### config.mk
export PLATFORM = asap7
export DESIGN_NAME = upg_stream_loader
export DESIGN_NICKNAME = d
export VERILOG_FILES = /design/src/rtl/upg_stream_loader_pkg.sv /design/src/rtl/upg_byte_packer.sv /design/src/rtl/upg_stream_loader.sv
export SDC_FILE = /design/constraint.sdc
export NUM_CORES = 1
export LEC_CHECK = 0
export ABC_CLOCK_PERIOD_IN_PS = 542
export BUFFER_PORTS_ARGS = -buffer_cell BUFx2_ASAP7_75t_R
export CAP_MARGIN = 20
export CORE_MARGIN = 1.5
export CORE_UTILIZATION = 45
export CORNER = TC
export CTS_BUF_LIST = BUFx8_ASAP7_75t_R
export CTS_CLUSTER_SIZE = 10
export DETAILED_ROUTE_END_ITERATION = 8
export PLACE_DENSITY = 0.63
export SETUP_SLACK_MARGIN = 50.0
export SYNTH_ARGS = -nofsm -noshare
export SYNTH_HDL_FRONTEND = slang
export SYNTH_SLANG_ARGS = --single-unit
### constraint.sdc
# times in ps, capacitances in fF
create_clock -name clk -period 542 [get_ports clk]
set_clock_uncertainty 10 [all_clocks]
set_input_delay 27.1 -clock clk [delete_from_list [all_inputs] [get_ports clk]]
set_output_delay 27.1 -clock clk [all_outputs]
set_load 5 [all_outputs]
### src/rtl/upg_stream_loader_pkg.sv
// upg_stream_loader_pkg: shared states, region select bits and byte-lane helper for the UART loader
package upg_stream_loader_pkg;

    typedef enum logic [3:0] {
        S_IDLE,
        S_I_LEN,
        S_I_DATA,
        S_I_WR,
        S_D_LEN,
        S_D_DATA,
        S_D_WR,
        S_DONE,
        S_ERR
    } state_e;

    localparam logic REGION_IMEM = 1'b0;
    localparam logic REGION_DMEM = 1'b1;

    // Little-endian: byte k of a word lands in bits [8k+7:8k].
    function automatic logic [31:0] put_lane(input logic [31:0] w, input logic [1:0] k, input logic [7:0] b);
        put_lane = w;
        put_lane[{k, 3'b000} +: 8] = b;
    endfunction

endpackage

### src/rtl/upg_byte_packer.sv
// upg_byte_packer: assembles four accepted bytes into a little-endian word and flags the 4th byte
module upg_byte_packer
    import upg_stream_loader_pkg::*;
(
    input  logic        clk,
    input  logic        rst,
    input  logic        clr_i,
    input  logic        valid_i,
    input  logic [7:0]  byte_i,
    output logic [31:0] word_o,
    output logic        word_valid_o
);

    logic [1:0]  cnt_q, cnt_d;
    logic [31:0] word_q, word_d;

    // word_o already includes the byte being accepted, so the full word is usable in the same cycle.
    assign word_o       = put_lane(word_q, cnt_q, byte_i);
    assign word_valid_o = valid_i && cnt_q == 2'd3;

    always_comb begin
        cnt_d  = clr_i ? 2'd0 : valid_i ? cnt_q + 2'd1 : cnt_q;
        word_d = valid_i ? word_o : word_q;
    end

    always_ff @(posedge clk) begin
        if (rst) begin
            cnt_q  <= '0;
            word_q <= '0;
        end else begin
            cnt_q  <= cnt_d;
            word_q <= word_d;
        end
    end

endmodule

### src/rtl/upg_stream_loader.sv
// upg_stream_loader: UART byte stream to imem/dmem programming port sequencer
module upg_stream_loader
    import upg_stream_loader_pkg::*;
#(
    parameter int ADDR_W      = 14,
    parameter int TIMEOUT_CYC = 1000000,
    parameter int CNT_W       = 20
) (
    input  logic              clk,
    input  logic              rst,
    input  logic              start_i,
    input  logic              rx_valid_i,
    input  logic [7:0]        rx_data_i,
    output logic              rx_ready_o,
    output logic              upg_wen_o,
    output logic [ADDR_W:0]   upg_adr_o,
    output logic [31:0]       upg_dat_o,
    output logic              upg_done_o,
    output logic              busy_o,
    output logic              err_o
);

    state_e            state_q, state_d;
    logic [CNT_W-1:0]  tmo_q, tmo_d;
    logic [ADDR_W:0]   waddr_q, waddr_d;
    logic [ADDR_W:0]   n_q, n_d;
    logic [ADDR_W:0]   adr_q, adr_d;
    logic [31:0]       dat_q, dat_d;
    logic [31:0]       word;
    logic              acc, wv, tmo, is_len, is_data, is_d, too_big, last;

    assign is_len     = state_q == S_I_LEN || state_q == S_D_LEN;
    assign is_data    = state_q == S_I_DATA || state_q == S_D_DATA;
    assign is_d       = state_q == S_D_LEN || state_q == S_D_DATA || state_q == S_D_WR;
    assign rx_ready_o = is_len || is_data;
    assign upg_wen_o  = state_q == S_I_WR || state_q == S_D_WR;
    assign upg_done_o = state_q == S_DONE;
    assign err_o      = state_q == S_ERR;
    assign busy_o     = !(state_q == S_IDLE || state_q == S_DONE || state_q == S_ERR);
    assign upg_adr_o  = adr_q;
    assign upg_dat_o  = dat_q;
    assign acc        = rx_valid_i && rx_ready_o;
    assign tmo        = tmo_q == CNT_W'(TIMEOUT_CYC - 1);
    assign too_big    = {1'b0, word} > (33'd1 << ADDR_W);
    // Counter is one bit wider than the address so N = 2^ADDR_W terminates without wrapping.
    assign last       = waddr_q + (ADDR_W+1)'(1) == n_q;

    upg_byte_packer u_packer (
        .clk          (clk),
        .rst          (rst),
        .clr_i        (!rx_ready_o),
        .valid_i      (acc),
        .byte_i       (rx_data_i),
        .word_o       (word),
        .word_valid_o (wv)
    );

    always_comb begin
        state_d = state_q;
        case (state_q)
            S_IDLE, S_DONE, S_ERR: state_d = start_i ? S_I_LEN : state_q;
            S_I_LEN, S_D_LEN:
                if (wv)
                    state_d = too_big ? S_ERR :
                              word == 32'd0 ? (is_d ? S_DONE : S_D_LEN) :
                              (is_d ? S_D_DATA : S_I_DATA);
                else if (tmo)
                    state_d = S_ERR;
            S_I_DATA, S_D_DATA: state_d = wv ? (is_d ? S_D_WR : S_I_WR) : tmo ? S_ERR : state_q;
            S_I_WR, S_D_WR: state_d = last ? (is_d ? S_DONE : S_D_LEN) : (is_d ? S_D_DATA : S_I_DATA);
            default: state_d = S_IDLE;
        endcase
    end

    always_comb begin
        tmo_d   = (!rx_ready_o || acc || state_d != state_q) ? '0 : tmo_q + CNT_W'(1);
        waddr_d = (is_len && wv) ? '0 : upg_wen_o ? waddr_q + (ADDR_W+1)'(1) : waddr_q;
        n_d     = (is_len && wv) ? word[ADDR_W:0] : n_q;
        adr_d   = (is_data && wv) ? {is_d ? REGION_DMEM : REGION_IMEM, waddr_q[ADDR_W-1:0]} : adr_q;
        dat_d   = (is_data && wv) ? word : dat_q;
    end

    always_ff @(posedge clk) begin
        if (rst) begin
            state_q <= S_IDLE;
            tmo_q   <= '0;
            waddr_q <= '0;
            n_q     <= '0;
            adr_q   <= '0;
            dat_q   <= '0;
        end else begin
            state_q <= state_d;
            tmo_q   <= tmo_d;
            waddr_q <= waddr_d;
            n_q     <= n_d;
            adr_q   <= adr_d;
            dat_q   <= dat_d;
        end
    end

endmodule
# --- Word-level counts from Yosys, hierarchy flattened ---
# Index checks and enable logic that the tools add are counted.
op_classes:
  mux: 13
  order_cmp: 1
  shifts: 2
  reduce_logical: 25
  bitwise_logic: 1
  n_addsub: 4
  n_eq_ne: 12
op_table:
  columns: ["operator", "count"]
  rows:
  - ["bitwise mux 32 bit", 1]
  - ["greater-than comparator 32 x 15 -> 1 bit, second input constant", 1]
  - ["logical NOT 32 bit", 1]
  - ["variable shift 8 x 7 -> 32 bit, first input constant", 1]
  - ["variable part select 8 x 7 -> 32 bit", 1]
  - ["2-to-1 mux 4 bit", 6]
  - ["adder 20 x 1 -> 20 bit, second input constant", 1]
  - ["== test 20 bit, second input constant", 1]
  - ["== test 4 x 3 -> 1 bit, second input constant", 4]
  - ["case mux 4 bit (4 select lines)", 1]
  - ["adder 15 x 1 -> 15 bit, second input constant", 1]
  - ["== test 15 bit", 1]
  - ["OR reduction 2 bit", 6]
  - ["logical OR 1 bit", 10]
  - ["2-to-1 mux 3 bit", 3]
  - ["== test 4 x 2 -> 1 bit, second input constant", 2]
  - ["negator 5 -> 7 bit", 1]
  - ["== test 4 x 1 -> 1 bit, second input constant", 1]
  - ["== test 4 bit, second input constant", 1]
  - ["logical AND 1 bit", 4]
  - ["logical NOT 4 bit", 1]
  - ["!= test 4 bit", 1]
  - ["OR reduction 3 bit", 1]
  - ["adder 2 x 1 -> 2 bit, second input constant", 1]
  - ["other kinds (5)", 6]
word_totals:
  input_bits: 12
  output_inout_bits: 52
  elab_cells: 66
  regBits: 135

# --- Depth between registers and ports, before layout ---
# Gate-level depths: netlist of the first run.
logic_depth:
  ltp_word: 11
  mapped_depth: 10
  depth_no_buf: 8

# --- Modules after synthesis ---
# A second synthesis of the first run with hierarchy kept.
hier_totals:
  cells_unflattened: 849
  area_unflattened_um2: 108.271
by_module_without_submodules:
  columns: ["module", "area_per_inst_um2", "instances", "cells_each", "seq_area_each_um2"]
  rows:
  - ["upg_stream_loader", 78.484, 1, 609, 29.452]
  - ["upg_byte_packer", 29.787, 1, 240, 9.914]

# --- Worst setup path before layout of the first run ---
# No wires, ideal clock.
synth_timing:
  kind: "flip-flop to flip-flop"
  startpoint: "register tmo_q[0]"
  endpoint: "register tmo_q[18]"
  path_buffers: 0
  t_arrival_ps: 398.4
  stages_incl_launch_ff: 9
  slack_ps: 113.4
  period_less_slack_ps: 428.6
  path_cell_list: "DFFHQNx1 OR5x1 OR5x1 OR5x1 OR3x1 OR3x1 NOR2x1 XNOR2x1 AND3x2"
synth_between:
  elab_chain_cells: 7
  word_cells_on_any_way: 9
  cone_classes: "1 x add/sub; 2 x eq/ne; 4 x mux; 2 x reduce/logical"
synth_rtl:
  columns: ["item", "line_no", "text"]
  rows:
  - ["start: declaration", "upg_stream_loader.sv:24", "logic [CNT_W-1:0] tmo_q, tmo_d;"]
  - ["start signal: assignment", "upg_stream_loader.sv:93", "tmo_q <= tmo_d;"]
  - ["== test 20 bit", "upg_stream_loader.sv:43", "assign tmo = tmo_q == CNT_W'(TIMEOUT_CYC - 1);"]
  - ["2-to-1 mux 4 bit", "upg_stream_loader.sv:67, upg_stream_loader.sv:69", null]
  - ["2-to-1 mux 4 bit (on tied branches)", "upg_stream_loader.sv:69, upg_stream_loader.sv:63", null]
  - ["case mux 4 bit (4 select lines)", "upg_stream_loader.sv:60", "case (state_q)"]
  - ["!= test 4 bit", "upg_stream_loader.sv:76", "tmo_d = (!rx_ready_o || acc || state_d != state_q) ? '0 : tmo_q + CNT_W'(1);"]
  - ["logical OR 1 bit", "upg_stream_loader.sv:76", null]
  - ["OR reduction 2 bit (no source line)", null, null]
# Several ways; a longest one is shown, not always the timed one.
# A chain may end at the register's enable or synchronous reset.

# --- Worst setup path after layout of the first run ---
layout_timing:
  startpoint: "register u_packer.cnt_q[1]"
  endpoint: "register tmo_q[16]"
layout_between:
  elab_chain_cells: 11
  word_cells_on_any_way: 16
  cone_classes: "1 x add/sub; 1 x order compare; 2 x eq/ne; 2 x shift; 6 x mux; 4 x reduce/logical"
layout_rtl:
  columns: ["item", "line_no", "text"]
  rows:
  - ["start: declaration", "upg_byte_packer.sv:14", "logic [1:0] cnt_q, cnt_d;"]
  - ["start signal: assignment", "upg_byte_packer.sv:31", "cnt_q <= cnt_d;"]
  - ["parallel branches: the longest is 7 deep, another holds greater-than comparator 32 x 15 -> 1 bit", null, null]
  - ["case mux 4 bit (4 select lines) (*)", "upg_stream_loader.sv:60", null]
  - ["!= test 4 bit (*)", "upg_stream_loader.sv:76", null]
  - ["logical OR 1 bit (*)", "upg_stream_loader.sv:76", null]
  - ["OR reduction 2 bit (no source line) (*)", null, null]
# Every way passes the cells marked *.

==> results of run 1 <==
-- routing by layer --
metal	vias up	part of all wire [%]	track usage (%)
M1	2825	-	-
M2	3829	40	17.0
M3	334	50	15.4
M4	59	7.1	2.18
M5	0	2.8	2.06
M6	0	0	0
M7	-	0	0
-- synth_stat cells --
cell type | n | area share [%]
DFFHQNx1_ASAP7_75t_R | 135 | 39
INVx1_ASAP7_75t_R | 108 | 4.7
AOI21x1_ASAP7_75t_R | 4 | 0.46
AOI211x1_ASAP7_75t_R | 3 | 0.52
XNOR2x1_ASAP7_75t_R | 2 | 0.35
OR5x1_ASAP7_75t_R | 17 | 2.0
AO32x1_ASAP7_75t_R | 4 | 0.46
BUFx2_ASAP7_75t_R | 57 | 4.1
NOR2x1_ASAP7_75t_R | 23 | 2.0
AO211x2_ASAP7_75t_R | 1 | 0.23
AO21x1_ASAP7_75t_R | 31 | 2.7
OR4x1_ASAP7_75t_R | 8 | 0.81
NAND2x1_ASAP7_75t_R | 95 | 8.3
AND5x1_ASAP7_75t_R | 4 | 0.46
AND3x1_ASAP7_75t_R | 54 | 4.7
AO31x2_ASAP7_75t_R | 1 | 0.23
OA211x2_ASAP7_75t_R | 97 | 11
NOR3x1_ASAP7_75t_R | 1 | 0.16
AND3x2_ASAP7_75t_R | 1 | 0.10
XNOR2x2_ASAP7_75t_R | 20 | 3.2
OAI21x1_ASAP7_75t_R | 13 | 1.5
OA21x2_ASAP7_75t_R | 19 | 1.9
NAND3x1_ASAP7_75t_R | 1 | 0.16
AND4x1_ASAP7_75t_R | 18 | 1.8
OR3x1_ASAP7_75t_R | 37 | 3.2
OR2x2_ASAP7_75t_R | 13 | 1.1
AND2x2_ASAP7_75t_R | 24 | 2.1
XOR2x2_ASAP7_75t_R | 14 | 2.2
-- worst max-delay path: stages, from the launching register on --
cell,delay (ps)
DFFHQNx1_ASAP7_75t_R,92
NAND2x1_ASAP7_75t_R,92
OA21x2_ASAP7_75t_R,51
AND2x2_ASAP7_75t_R,23
AND5x1_ASAP7_75t_R,43
AO31x2_ASAP7_75t_R,29
AO21x1_ASAP7_75t_R,26
AO21x1_ASAP7_75t_R,38
AND4x1_ASAP7_75t_R,36
-- power breakdown --
part	internal [mW]	switching, mW	total [mW]	leakage, nW
registers	0.300	0.00287	0.303	29.6
logic	0.0165	0.0258	0.0424	73.9
clock network	0.136	0.112	0.248	5.68
total	0.453	0.140	0.593	109
-- final timing paths --
check                                 start                          endpoint  slack (ps)  depth (start not counted)
min reg2reg      upg_dat_o[21]$_SDFFE_PP0P_        upg_dat_o[21]$_SDFFE_PP0P_          48                          1
max reg2reg  u_packer.cnt_q[1]$_SDFFE_PP0P_              tmo_q[16]$_SDFF_PP0_          82                          8
min                                     rst  u_packer.word_q[28]$_SDFFE_PP0P_           3                          3
max          u_packer.cnt_q[1]$_SDFFE_PP0P_              tmo_q[16]$_SDFF_PP0_          82                          8
-- cells in the final DEF, fill, tap and decap left out, types with 17 or more instances in the layout --
master and count:
BUFx2_ASAP7_75t_R 69, NOR2x1_ASAP7_75t_R 23, NAND2x1_ASAP7_75t_R 95, OA211x2_ASAP7_75t_R 97
AND3x1_ASAP7_75t_R 54, AO21x1_ASAP7_75t_R 31, OR3x1_ASAP7_75t_R 37, AND4x1_ASAP7_75t_R 18
AND2x2_ASAP7_75t_R 24, XNOR2x2_ASAP7_75t_R 20, OA21x2_ASAP7_75t_R 19, DFFHQNx1_ASAP7_75t_R 135
OR5x1_ASAP7_75t_R 17, BUFx8_ASAP7_75t_R 21, INVx1_ASAP7_75t_R 109
-- stage by stage --
step	setup slack [ps]	hold WS, ps
final	82.1	3.37
after global routing	68.1	1.78
after CTS	85.9	0.682
after detailed placement	82.0	48.3
after global placement	89.1	49.2
after floorplan	113	36.5
-- cells by family (layout without fill, tap and decap cells) --
kind of cell,after synthesis,count (layout)
and+or+nand+nor,296,296
AOI/OAI and AO/OA,173,173
DFF,135,135
xor gates and xnor gates,36,36
buffers and inverters,165,215
-- sequential cells by signal, summed over array words and instances (netlist names) --
name / flops
n_q: 15
state_q: 4
tmo_q: 20
u_packer.cnt_q: 2
u_packer.word_q: 32
upg_adr_o: 15
upg_dat_o: 32
waddr_q: 15
-- cell type report --
cell class | instances | area share, %
multi-input combinational | 505 | 47.7
tap | 108 | 2.87
inverter | 108 | 4.33
timing repair buffer | 77 | 5.23
sequential | 135 | 35.9
clock buffer | 21 | 3.35
clock inverter | 9 | 0.586
==> results.ini, run 1 <==
[status]
outcome=finished, final reports clean

[final_layout]
final_area_um2=110
postLayoutCoreUtil_pct=50.4
layout-area-overhead-vs-synth_pct=9.01
finish.net_count=856
antenna_cells=0
layout.filler_cells=1117
layout-drive-gt1-share_pct=34.6
final-seq-area_um2=39.4
finalNonFillerCells=963
multiInputGateArea_um2=52.3

[global_routing]
grt_first_pass_wirelength_um=3180
maximum_number_of_pins_on_one_net_before_global_route_repair=97
via_count_of_the_first_global_routing_pass=6467
globalRoute.totalOverflow=0
global_route.usage.total_pct=7.54

[routing]
dr_total_vias=7047
wl_m3_um=1010
detail_route.iter0.violations=208
drt-wirelength-per-cell_um=2.10
wl_m2_um=811
post-route-drc-count=0
finalWirelength_um=2020
wl_m4_um=143
route.detailed.vias_per_inst=7.32
antenna_left=0
drt_pre_antenna_iters=4

[place]
place.detailed.hpwl_um=1440
place.gp.congestion=0.557
placed_area_um2=105
numPortBuffers=63
dp.cells=927

[worst_setup_path]
worstSetupStartpointType=register
timing.critical_path.required_ps=580
path_max_fanout=16
crit_path_end_kind=register
cp.arrival_ps=498
timing.setup.critical_path_class=register to register

[die]
core_area_um2=217
fp.dieArea_um2=322
die_height_um=17.9
initial_util_pct=46.2
die-width_um=17.9
num_io_pins=64
rows=54

[sta]
totalNegativeSetupSlack_ps=0
final_hold_viol_count=0
rsz0062_at_grt=no
maxSlewHeadroom_pct=19.6
setup_viol=0
max_freq_mhz=2170
min_period_ps=460
post_route_fraction_of_the_period_consumed_by_the_critical_path_pct=84.9
maxSlewViolCount=0
tightestPinTransition_ps=257

[synth]
synth_adder_area_share_pct=0
synth_xor_area_share_pct=5.77
ys.warnings.count=1
seq_area_frac_synth_pct=39.2
synth_area_per_inst_um2=0.125
synth_simple_gate_area_share_pct=26.9
synth_compound_area_share_pct=19.3
main_combinational_cell_family_by_area_after_synthesis=simple AND/OR/NAND/NOR gates
post_synth_inst_count=805
post_synth_num_cell_types=28
syn_nets=817
synth.ff_latch_count=135
mappedNetlistArea_um2=101

[clock_tree]
number_of_buffers_between_clock_root_and_the_deepest_sink=2
clock_sink_count=135
maximum_level_of_the_cts_h_tree=4
clock_latency_ps=63
root_buffer=BUFx8_ASAP7_75t_R
post_cts_resized=0
post_cts_hold_buffer_count=5
cts_setup_buffers=0
cts_made_buffers=17
cts.reportedPaths.clkPinSlew_ps=16
clock_tree_from_tritoncts=done

[power_and_ir_drop]
power_density_nw_per_um2=5420
total_power_mw=0.593
power.leakage_nw=109
peakVddDrop_mv=1.87

[worst_hold_path]
hold_path_class=input pin to register

[flow_run]
drv.max_cap_violation_count=0

(Power assumes the default switching activity.)
==> inputs of run 2 (changes only) <==
--- a/config.mk
+++ b/config.mk
@@ -5,7 +5,8 @@
 export SDC_FILE = /design/constraint.sdc
 export NUM_CORES = 1
 export LEC_CHECK = 0
-export ABC_CLOCK_PERIOD_IN_PS = 542
+export ABC_AREA = 1
+export ABC_CLOCK_PERIOD_IN_PS = 480
 export BUFFER_PORTS_ARGS = -buffer_cell BUFx2_ASAP7_75t_R
 export CAP_MARGIN = 20
 export CORE_MARGIN = 1.5
@@ -14,7 +15,7 @@
 export CTS_BUF_LIST = BUFx8_ASAP7_75t_R
 export CTS_CLUSTER_SIZE = 10
 export DETAILED_ROUTE_END_ITERATION = 8
-export PLACE_DENSITY = 0.63
+export PLACE_DENSITY = 0.62
 export SETUP_SLACK_MARGIN = 50.0
 export SYNTH_ARGS = -nofsm -noshare
 export SYNTH_HDL_FRONTEND = slang
==> constraint.sdc (replaced) <==
# times in ps, capacitances in fF
create_clock -name clk -period 480 [get_ports clk]
set_clock_uncertainty 10 [all_clocks]
set_input_delay 24 -clock clk [delete_from_list [all_inputs] [get_ports clk]]
set_output_delay 24 -clock clk [all_outputs]
set_load 5 [all_outputs]
==> run 2 against run 1 <==
  * Synthesized cell count up 18%
  * Hold slack lost 0.62 ps
  * Global-route usage is essentially flat
  * Sequential power increased by 15%
  * Sequential cell count stayed put
  * First-iteration DRC count is 41% lower
  * Core utilization is 0.32 points higher
  * Non-clock buffer count grew 27
  * Via count increased by 6.3%
  * Final cell count rose by 20%
  * Critical path depth increased by 8
==> results.ini, run 2 <==
[status]
outcome=finished, final reports clean  ; unchanged

[sta]
post_route_fraction_of_the_period_consumed_by_the_critical_path_pct=87.3  ; was 84.9%
timing.final.ws_setup_ps=60.9  ; was 82.1 ps
maxSlewViolCount=0  ; unchanged
maxSlewHeadroom_pct=63.4  ; was 19.6%
setup_viol=0  ; unchanged
min_period_ps=419  ; was 460 ps
max_freq_mhz=2390  ; was 2170 MHz
totalNegativeSetupSlack_ps=0  ; unchanged
final_hold_viol_count=0  ; unchanged
rsz0062_at_grt=no  ; unchanged
tightestPinTransition_ps=117  ; was 257 ps

[routing]
detail_route.iter0.violations=123  ; was 208
finalWirelength_um=2250  ; was 2020 µm
antenna_left=0  ; unchanged
post-route-drc-count=0  ; unchanged
route.detailed.vias_per_inst=6.48  ; was 7.32
drt-wirelength-per-cell_um=1.94  ; was 2.10 µm
drt_pre_antenna_iters=3  ; was 4
dr_total_vias=7494  ; was 7047

[synth]
ys.warnings.count=1  ; unchanged
synthFlopType=DFFHQNx1_ASAP7_75t_R  ; unchanged
post_synth_num_cell_types=30  ; was 28
synth_most_common_cell=OA21x2_ASAP7_75t_R  ; was DFFHQNx1_ASAP7_75t_R
syn_nets=960  ; was 817
synth_area_per_inst_um2=0.124  ; was 0.125 µm²
yosys.area.top_type_share_pct=33.6  ; was 39.2%
mappedNetlistArea_um2=117  ; was 101 µm²
commonest_cells_in_the_netlist=OA21x2_ASAP7_75t_R, INVx1_ASAP7_75t_R, DFFHQNx1_ASAP7_75t_R  ; was DFFHQNx1_ASAP7_75t_R, INVx1_ASAP7_75t_R, OA211x2_ASAP7_75t_R
post-synth-top-area-cell=DFFHQNx1_ASAP7_75t_R  ; unchanged
postSynth.asyncResetShare_pct=0  ; unchanged
seq_area_frac_synth_pct=33.6  ; was 39.2%
synth.ff_latch_count=135  ; unchanged
synth.top_cells.by_area=DFFHQNx1_ASAP7_75t_R, OA21x2_ASAP7_75t_R, NAND2x1_ASAP7_75t_R, INVx1_ASAP7_75t_R, NOR2x1_ASAP7_75t_R  ; was DFFHQNx1_ASAP7_75t_R, OA211x2_ASAP7_75t_R, NAND2x1_ASAP7_75t_R, AND3x1_ASAP7_75t_R, INVx1_ASAP7_75t_R
post_synth_inst_count=948  ; was 805

[power_and_ir_drop]
peakVddDrop_mv=2.25  ; was 1.87 mV
cellInternalPower_mw=0.536  ; was 0.453 mW
power_density_nw_per_um2=5600  ; was 5420 nW/µm²
power.leakage_nw=130  ; was 109 nW
combPwrFrac_pct=13.0  ; was 7.1%
sw_frac_of_total_pct=26.5  ; was 23.6%
total_power_mw=0.729  ; was 0.593 mW
clk_pwr_share_pct=39.5  ; was 41.8%
sequentialPowerShare_pct=47.6  ; was 51.1%
net-switching-power_mw=0.193  ; was 0.140 mW

[worst_setup_path]
timing.setup.critical_path_class=register to register  ; unchanged
cp.arrival_ps=461  ; was 498 ps
worst_r2r_startpoint=u_packer.cnt_q[1]$_SDFFE_PP0P_  ; unchanged
timing.critical_path.required_ps=522  ; was 580 ps
reg2regPathDepth=16  ; was 8
r2r_setup_slack_ps=61  ; was 82 ps
setup.worst_path.start=u_packer.cnt_q[1]$_SDFFE_PP0P_  ; unchanged
critical_path.endpoint=tmo_q[0]$_SDFF_PP0_  ; was tmo_q[16]$_SDFF_PP0_
worstSetupStartpointType=register  ; unchanged
endpoint_of_the_worst_register_to_register_path=tmo_q[0]$_SDFF_PP0_  ; was tmo_q[16]$_SDFF_PP0_
path_max_fanout=8  ; was 16
crit_path_end_kind=register  ; unchanged

[clock_tree]
clock_latency_ps=63  ; about the same
cts_made_buffers=17  ; unchanged
clock_sink_count=135  ; unchanged
maximum_level_of_the_cts_h_tree=4  ; unchanged
root_buffer=BUFx8_ASAP7_75t_R  ; unchanged
clock_tree_from_tritoncts=done  ; unchanged
cts.reportedPaths.clkPinSlew_ps=17  ; was 16 ps
number_of_buffers_between_clock_root_and_the_deepest_sink=2  ; unchanged

[final_layout]
antenna_cells=0  ; unchanged
layout.filler_cells=1396  ; was 1117
layout-area-overhead-vs-synth_pct=11.0  ; was 9.01%
mostFrequentLayoutCell=OA21x2_ASAP7_75t_R  ; was DFFHQNx1_ASAP7_75t_R
finish.net_count=1037  ; was 856
final_cell_mix=OA21x2_ASAP7_75t_R, INVx1_ASAP7_75t_R, DFFHQNx1_ASAP7_75t_R  ; was DFFHQNx1_ASAP7_75t_R, INVx1_ASAP7_75t_R, OA211x2_ASAP7_75t_R
postLayoutCoreUtil_pct=50.7  ; was 50.4%
layout-drive-gt1-share_pct=40.4  ; was 34.6%
finalNonFillerCells=1156  ; was 963

[place]
dp.cells=1096  ; was 927
pre_cts_ws_ps=37.3  ; was 82.0 ps
place.gp.congestion=0.548  ; was 0.557
place.detailed.hpwl_um=1620  ; was 1440 µm
numPortBuffers=63  ; unchanged

[global_routing]
maximum_number_of_pins_on_one_net_before_global_route_repair=48  ; was 97
grt_first_pass_wirelength_um=3570  ; was 3180 µm
via_count_of_the_first_global_routing_pass=6963  ; was 6467
globalRoute.totalOverflow=0  ; unchanged
global_route.usage.total_pct=7.49  ; was 7.54%

[die]
rows=59  ; was 54
die_height_um=19.1  ; was 17.9 µm
die-width_um=19.1  ; was 17.9 µm
num_io_pins=64  ; unchanged
fp.dieArea_um2=366  ; was 322 µm²
core_area_um2=256  ; was 217 µm²
initial_util_pct=45.7  ; was 46.2%

[worst_hold_path]
hold_path_class=input pin to register  ; unchanged

[flow_run]
drv.max_cap_violation_count=0  ; unchanged

==> run 2: cell count changes after synthesis, moves of 16 or more <==
cell                 change
AND4x1_ASAP7_75t_R      -16
NOR3x2_ASAP7_75t_R      +21
OA211x2_ASAP7_75t_R     -90
OR3x1_ASAP7_75t_R       -32
AOI21x1_ASAP7_75t_R     +44
OA21x2_ASAP7_75t_R     +159
OR5x1_ASAP7_75t_R       -16
AND3x1_ASAP7_75t_R      -31
BUFx2_ASAP7_75t_R       -22
INVx1_ASAP7_75t_R       +56
NOR2x1_ASAP7_75t_R      +53
==> run 2: routing by layer <==
| metal | vias up | track usage (%) | wire [µm] |
|---|---|---|---|
| M1 | 3156 | - | - |
| M2 | 4066 | 18.9 | 1050 |
| M3 | 226 | 14.2 | 1050 |
| M4 | 46 | 1.91 | 111 |
| M5 | 0 | 1.58 | 31 |
| M6 | 0 | 0 | 0 |
| M7 | - | 0 | 0 |
==> run 2: critical path, stage by stage, from the launching register on <==
cell and delay (ps):
DFFHQNx2_ASAP7_75t_R 85, INVx3_ASAP7_75t_R 19, NAND2x2_ASAP7_75t_R 15, BUFx12f_ASAP7_75t_R 21, BUFx3_ASAP7_75t_R 21, OAI21x1_ASAP7_75t_R 18, NOR2x1_ASAP7_75t_R 16, AND2x2_ASAP7_75t_R 22
NAND2x1_ASAP7_75t_R 13, NOR2x1_ASAP7_75t_R 16, INVx2_ASAP7_75t_R 12, NOR2x1_ASAP7_75t_R 11, OAI21x1_ASAP7_75t_R 18, NAND2x1_ASAP7_75t_R 16, AOI21x1_ASAP7_75t_R 34, BUFx12_ASAP7_75t_R 41
NOR3x2_ASAP7_75t_R 12
==> run 2: worst min path at each step <==
stage / from / endpoint / cells past startpoint
after floorplan: rst / n_q[8]$_SDFFE_PP0P_ / 2
after global placement: upg_adr_o[6]$_SDFFE_PP0P_ / upg_adr_o[6]$_SDFFE_PP0P_ / 1
after detailed placement: upg_adr_o[6]$_SDFFE_PP0P_ / upg_adr_o[6]$_SDFFE_PP0P_ / 1
after CTS: rx_data_i[2] / u_packer.word_q[2]$_SDFFE_PP0P_ / 4
after global routing: rx_data_i[2] / u_packer.word_q[2]$_SDFFE_PP0P_ / 4
final: rx_data_i[2] / u_packer.word_q[2]$_SDFFE_PP0P_ / 4
==> run 2: stage by stage <==
stage | area (µm²) | hold WS, ps
4_1_cts | 128 | 0.200
3_5_place_dp | 123 | 43.9
6_report | 130 | 2.75
5_1_grt | 130 | 1.29
2_1_floorplan | 117 | 23.2
3_3_place_gp | 123 | 43.3
==> run 2: power by group through the flow <==
stage | sequential (mW) | clock (mW) | combinational (mW)
floorplan | 0.357 | 0 | 0.0815
global placement | 0.358 | 0 | 0.0907
detailed placement | 0.358 | 0 | 0.0908
CTS | 0.347 | 0.291 | 0.0918
global route | 0.346 | 0.302 | 0.0995
finish | 0.347 | 0.288 | 0.0946
==> run 2: what timing repair did <==
action                                  4_1_cts  5_1_grt
pin swaps                                     2        7
resized for setup                             3       17
cloned                                        0        5
hold endpoints to repair                      7        0
hold buffers                                  4        0
endpoints found under the setup margin       20       23
setup buffers                                 4       15
==> run 2: kinds of logic after synthesis <==
group | share of synthesized area, %
AOI/OAI and AO/OA | 26.3
xor gates and xnor gates | 4.11
buffers and inverters | 10.1
DFF | 33.6
and+or+nand+nor | 26.0
==> run 2: area by class of cell <==
type | count | area, µm² | share of cell area [%]
multi-input combinational | 598 | 66.2 | 50.9
inverter | 169 | 7.49 | 5.76
clock inverter | 12 | 0.933 | 0.717
tap | 118 | 3.44 | 2.65
clock buffer | 20 | 3.50 | 2.69
timing repair buffer | 104 | 9.11 | 7.01
sequential | 135 | 39.4 | 30.3
==> inputs of run 3 (changes only) <==
--- a/config.mk
+++ b/config.mk
@@ -9,14 +9,15 @@
 export ABC_CLOCK_PERIOD_IN_PS = 480
 export BUFFER_PORTS_ARGS = -buffer_cell BUFx2_ASAP7_75t_R
 export CAP_MARGIN = 20
+export CELL_PAD_IN_SITES_DETAIL_PLACEMENT = 1
+export CELL_PAD_IN_SITES_GLOBAL_PLACEMENT = 1
 export CORE_MARGIN = 1.5
 export CORE_UTILIZATION = 45
 export CORNER = TC
 export CTS_BUF_LIST = BUFx8_ASAP7_75t_R
 export CTS_CLUSTER_SIZE = 10
 export DETAILED_ROUTE_END_ITERATION = 8
-export PLACE_DENSITY = 0.62
-export SETUP_SLACK_MARGIN = 50.0
+export PLACE_DENSITY = 0.75
 export SYNTH_ARGS = -nofsm -noshare
 export SYNTH_HDL_FRONTEND = slang
 export SYNTH_SLANG_ARGS = --single-unit
==> run 3 against run 2 <==
  * Clock power shrank 3%
  * Critical endpoint unchanged
  * Critical path depth shrank 2
  * Highest routed layer unchanged
  * Sequential power is essentially flat
  * Cell area shrank 2.2%
  * Global-route usage grew 0.30 points
==> results.ini, run 3 (synthesis gave the netlist of run 2 again) <==
[die]
initial_util_pct=45.7  ; unchanged
num_io_pins=64  ; unchanged
die-width_um=19.1  ; unchanged
fp.dieArea_um2=366  ; unchanged
die_height_um=19.1  ; unchanged
rows=59  ; unchanged
core_area_um2=256  ; unchanged

[power_and_ir_drop]
cellInternalPower_mw=0.516  ; was 0.536 mW
net-switching-power_mw=0.200  ; was 0.193 mW
clk_pwr_share_pct=38.8  ; was 39.5%
peakVddDrop_mv=1.95  ; was 2.25 mV
power.leakage_nw=122  ; was 130 nW
combPwrFrac_pct=12.8  ; was 13.0%
total_power_mw=0.716  ; was 0.729 mW
sw_frac_of_total_pct=27.9  ; was 26.5%
sequentialPowerShare_pct=48.4  ; was 47.6%
power_density_nw_per_um2=5620  ; was 5600 nW/µm²

[worst_setup_path]
worst_path_largest_cell_delay_ps=83  ; was 85 ps
timing.critical_path.mode_cell=NOR2x1_ASAP7_75t_R  ; unchanged
worstSetupStartpointType=register  ; unchanged
path_buf_inv=2  ; was 5
path_max_fanout=20  ; was 8
crit_path_cell_trace=NOR2x2, NOR2x1, AOI21x1, NOR2x1, AND2x2, NAND2x1, NOR2x1, INVx2, NOR2x1, OAI21x1, NAND2x1, AOI21x1, BUFx10, NOR3x2  ; was INVx3, NAND2x2, BUFx12f, BUFx3, OAI21x1, NOR2x1, AND2x2, NAND2x1, NOR2x1, INVx2, NOR2x1, OAI21x1, NAND2x1, AOI21x1, BUFx12, NOR3x2
critical-path-slowest-cell=DFFHQNx1_ASAP7_75t_R  ; was DFFHQNx2_ASAP7_75t_R
crit_path_end_kind=register  ; unchanged
cp.arrival_ps=488  ; was 461 ps
timing.setup.critical_path_class=register to register  ; unchanged
timing.critical_path.required_ps=523  ; was 522 ps
crit_family=simple AND/OR/NAND/NOR gates  ; unchanged

[routing]
detail_route.iter0.violations=106  ; was 123
dr_total_vias=7496  ; was 7494
wl_m3_um=1080  ; was 1050 µm
wl_m4_um=112  ; was 111 µm
drt-wirelength-per-cell_um=2.04  ; was 1.94 µm
route.detailed.vias_per_inst=6.63  ; was 6.48
maxUsedRoutingLayer=M5  ; unchanged
finalWirelength_um=2310  ; was 2250 µm
post-route-drc-count=0  ; unchanged
wl_m2_um=1080  ; was 1050 µm
drt_pre_antenna_iters=2  ; was 3
antenna_left=0  ; unchanged

[sta]
max_freq_mhz=2250  ; was 2390 MHz
rsz0062_at_grt=no  ; unchanged
min_period_ps=444  ; was 419 ps
totalNegativeSetupSlack_ps=0  ; unchanged
tightestPinTransition_ps=163  ; was 117 ps
maxSlewViolCount=0  ; unchanged
final_hold_viol_count=0  ; unchanged
setup_viol=0  ; unchanged
post_route_fraction_of_the_period_consumed_by_the_critical_path_pct=92.5  ; was 87.3%
maxSlewHeadroom_pct=49.0  ; was 63.4%

[final_layout]
layout-drive-gt1-share_pct=38.6  ; was 40.4%
layout-area-overhead-vs-synth_pct=8.56  ; was 11.0%
mostFrequentLayoutCell=OA21x2_ASAP7_75t_R  ; unchanged
final_cell_mix=OA21x2_ASAP7_75t_R, INVx1_ASAP7_75t_R, DFFHQNx1_ASAP7_75t_R  ; unchanged
antenna_cells=0  ; unchanged
finish.net_count=1012  ; was 1037

[global_routing]
globalRoute.totalOverflow=0  ; unchanged
maximum_number_of_pins_on_one_net_before_global_route_repair=48  ; unchanged
grt_first_pass_wirelength_um=3710  ; was 3570 µm
global_route.usage.total_pct=7.79  ; was 7.49%
via_count_of_the_first_global_routing_pass=7291  ; was 6963

[clock_tree]
clock_sink_count=135  ; unchanged
maximum_level_of_the_cts_h_tree=4  ; unchanged
post_cts_hold_buffer_count=4  ; unchanged
clock_latency_ps=65  ; was 63 ps
cts.reportedPaths.clkPinSlew_ps=17  ; about the same
post_cts_resized=0  ; was 3
cts_made_buffers=17  ; unchanged
number_of_buffers_between_clock_root_and_the_deepest_sink=2  ; unchanged
cts_setup_buffers=0  ; was 4
root_buffer=BUFx8_ASAP7_75t_R  ; unchanged
clock_tree_from_tritoncts=done  ; unchanged

[worst_hold_path]
hold_path_class=input pin to register  ; unchanged

[place]
place.gp.congestion=0.553  ; was 0.548
numPortBuffers=63  ; unchanged
place.detailed.hpwl_um=1700  ; was 1620 µm

[status]
outcome=finished, final reports clean  ; unchanged

[flow_run]
drv.max_cap_violation_count=0  ; unchanged

==> run 3: changes by cell type in the layout (fill, tap and decap cells not counted), sizes merged <==
| cell | change |
|---|---|
| BUF | -27 |
| CKINVDC | +2 |
| NAND2 | -1 |
==> run 3: final timing paths <==
check	from	end	slack [ps]	depth (start not counted)
setup / recovery	u_packer.cnt_q[0]$_SDFFE_PP0P_	tmo_q[0]$_SDFF_PP0_	36	14
hold / removal	rx_data_i[2]	u_packer.word_q[2]$_SDFFE_PP0P_	5	4
setup reg to reg	u_packer.cnt_q[0]$_SDFFE_PP0P_	tmo_q[0]$_SDFF_PP0_	36	14
hold reg to reg	upg_adr_o[6]$_SDFFE_PP0P_	upg_adr_o[6]$_SDFFE_PP0P_	43	1
==> run 3: layout make-up <==
class                   count  area (µm²)
repair buffers             80        6.25
multi-input cells         597        66.0
fillers                  1761         129
well taps                 118        3.44
clock inverters            14        1.65
clock buffers              17        2.97
flip-flops and latches    135        39.4
inverters                 169        7.49
==> run 3: power groups by stage <==
stage / combinational (mW) / sequential (mW) / clock (mW)
global placement: 0.0908 / 0.358 / 0
floorplan: 0.0815 / 0.357 / 0
global route: 0.0966 / 0.346 / 0.293
CTS: 0.0921 / 0.347 / 0.283
finish: 0.0914 / 0.346 / 0.278
detailed placement: 0.0911 / 0.358 / 0
==> run 3: metal layers <==
metal,up-vias,global-route usage [%]
M7,-,0
M5,0,1.50
M3,214,15.2
M2,4131,19.2
M4,49,2.00
M1,3102,-
M6,0,0
==> run 3: tightest hold or removal path, stage by stage <==
cell                 delay, ps
BUFx2_ASAP7_75t_R           18
AOI21x1_ASAP7_75t_R         18
AO21x1_ASAP7_75t_R          22
AOI21x1_ASAP7_75t_R          8
==> run 3: per-stage QoR <==
step	hold slack (ps)	std cells	utilization, %	worst slack (ps)	cell area (µm²)
after floorplan	23.2	948	-	89.8	117
after global placement	42.9	1095	47.7	56.3	122
after detailed placement	43.9	1095	47.7	48.2	122
after CTS	1.91	1130	49.6	43.0	127
after global routing	4.15	1130	49.6	19.1	127
final	4.66	1130	49.6	35.9	127
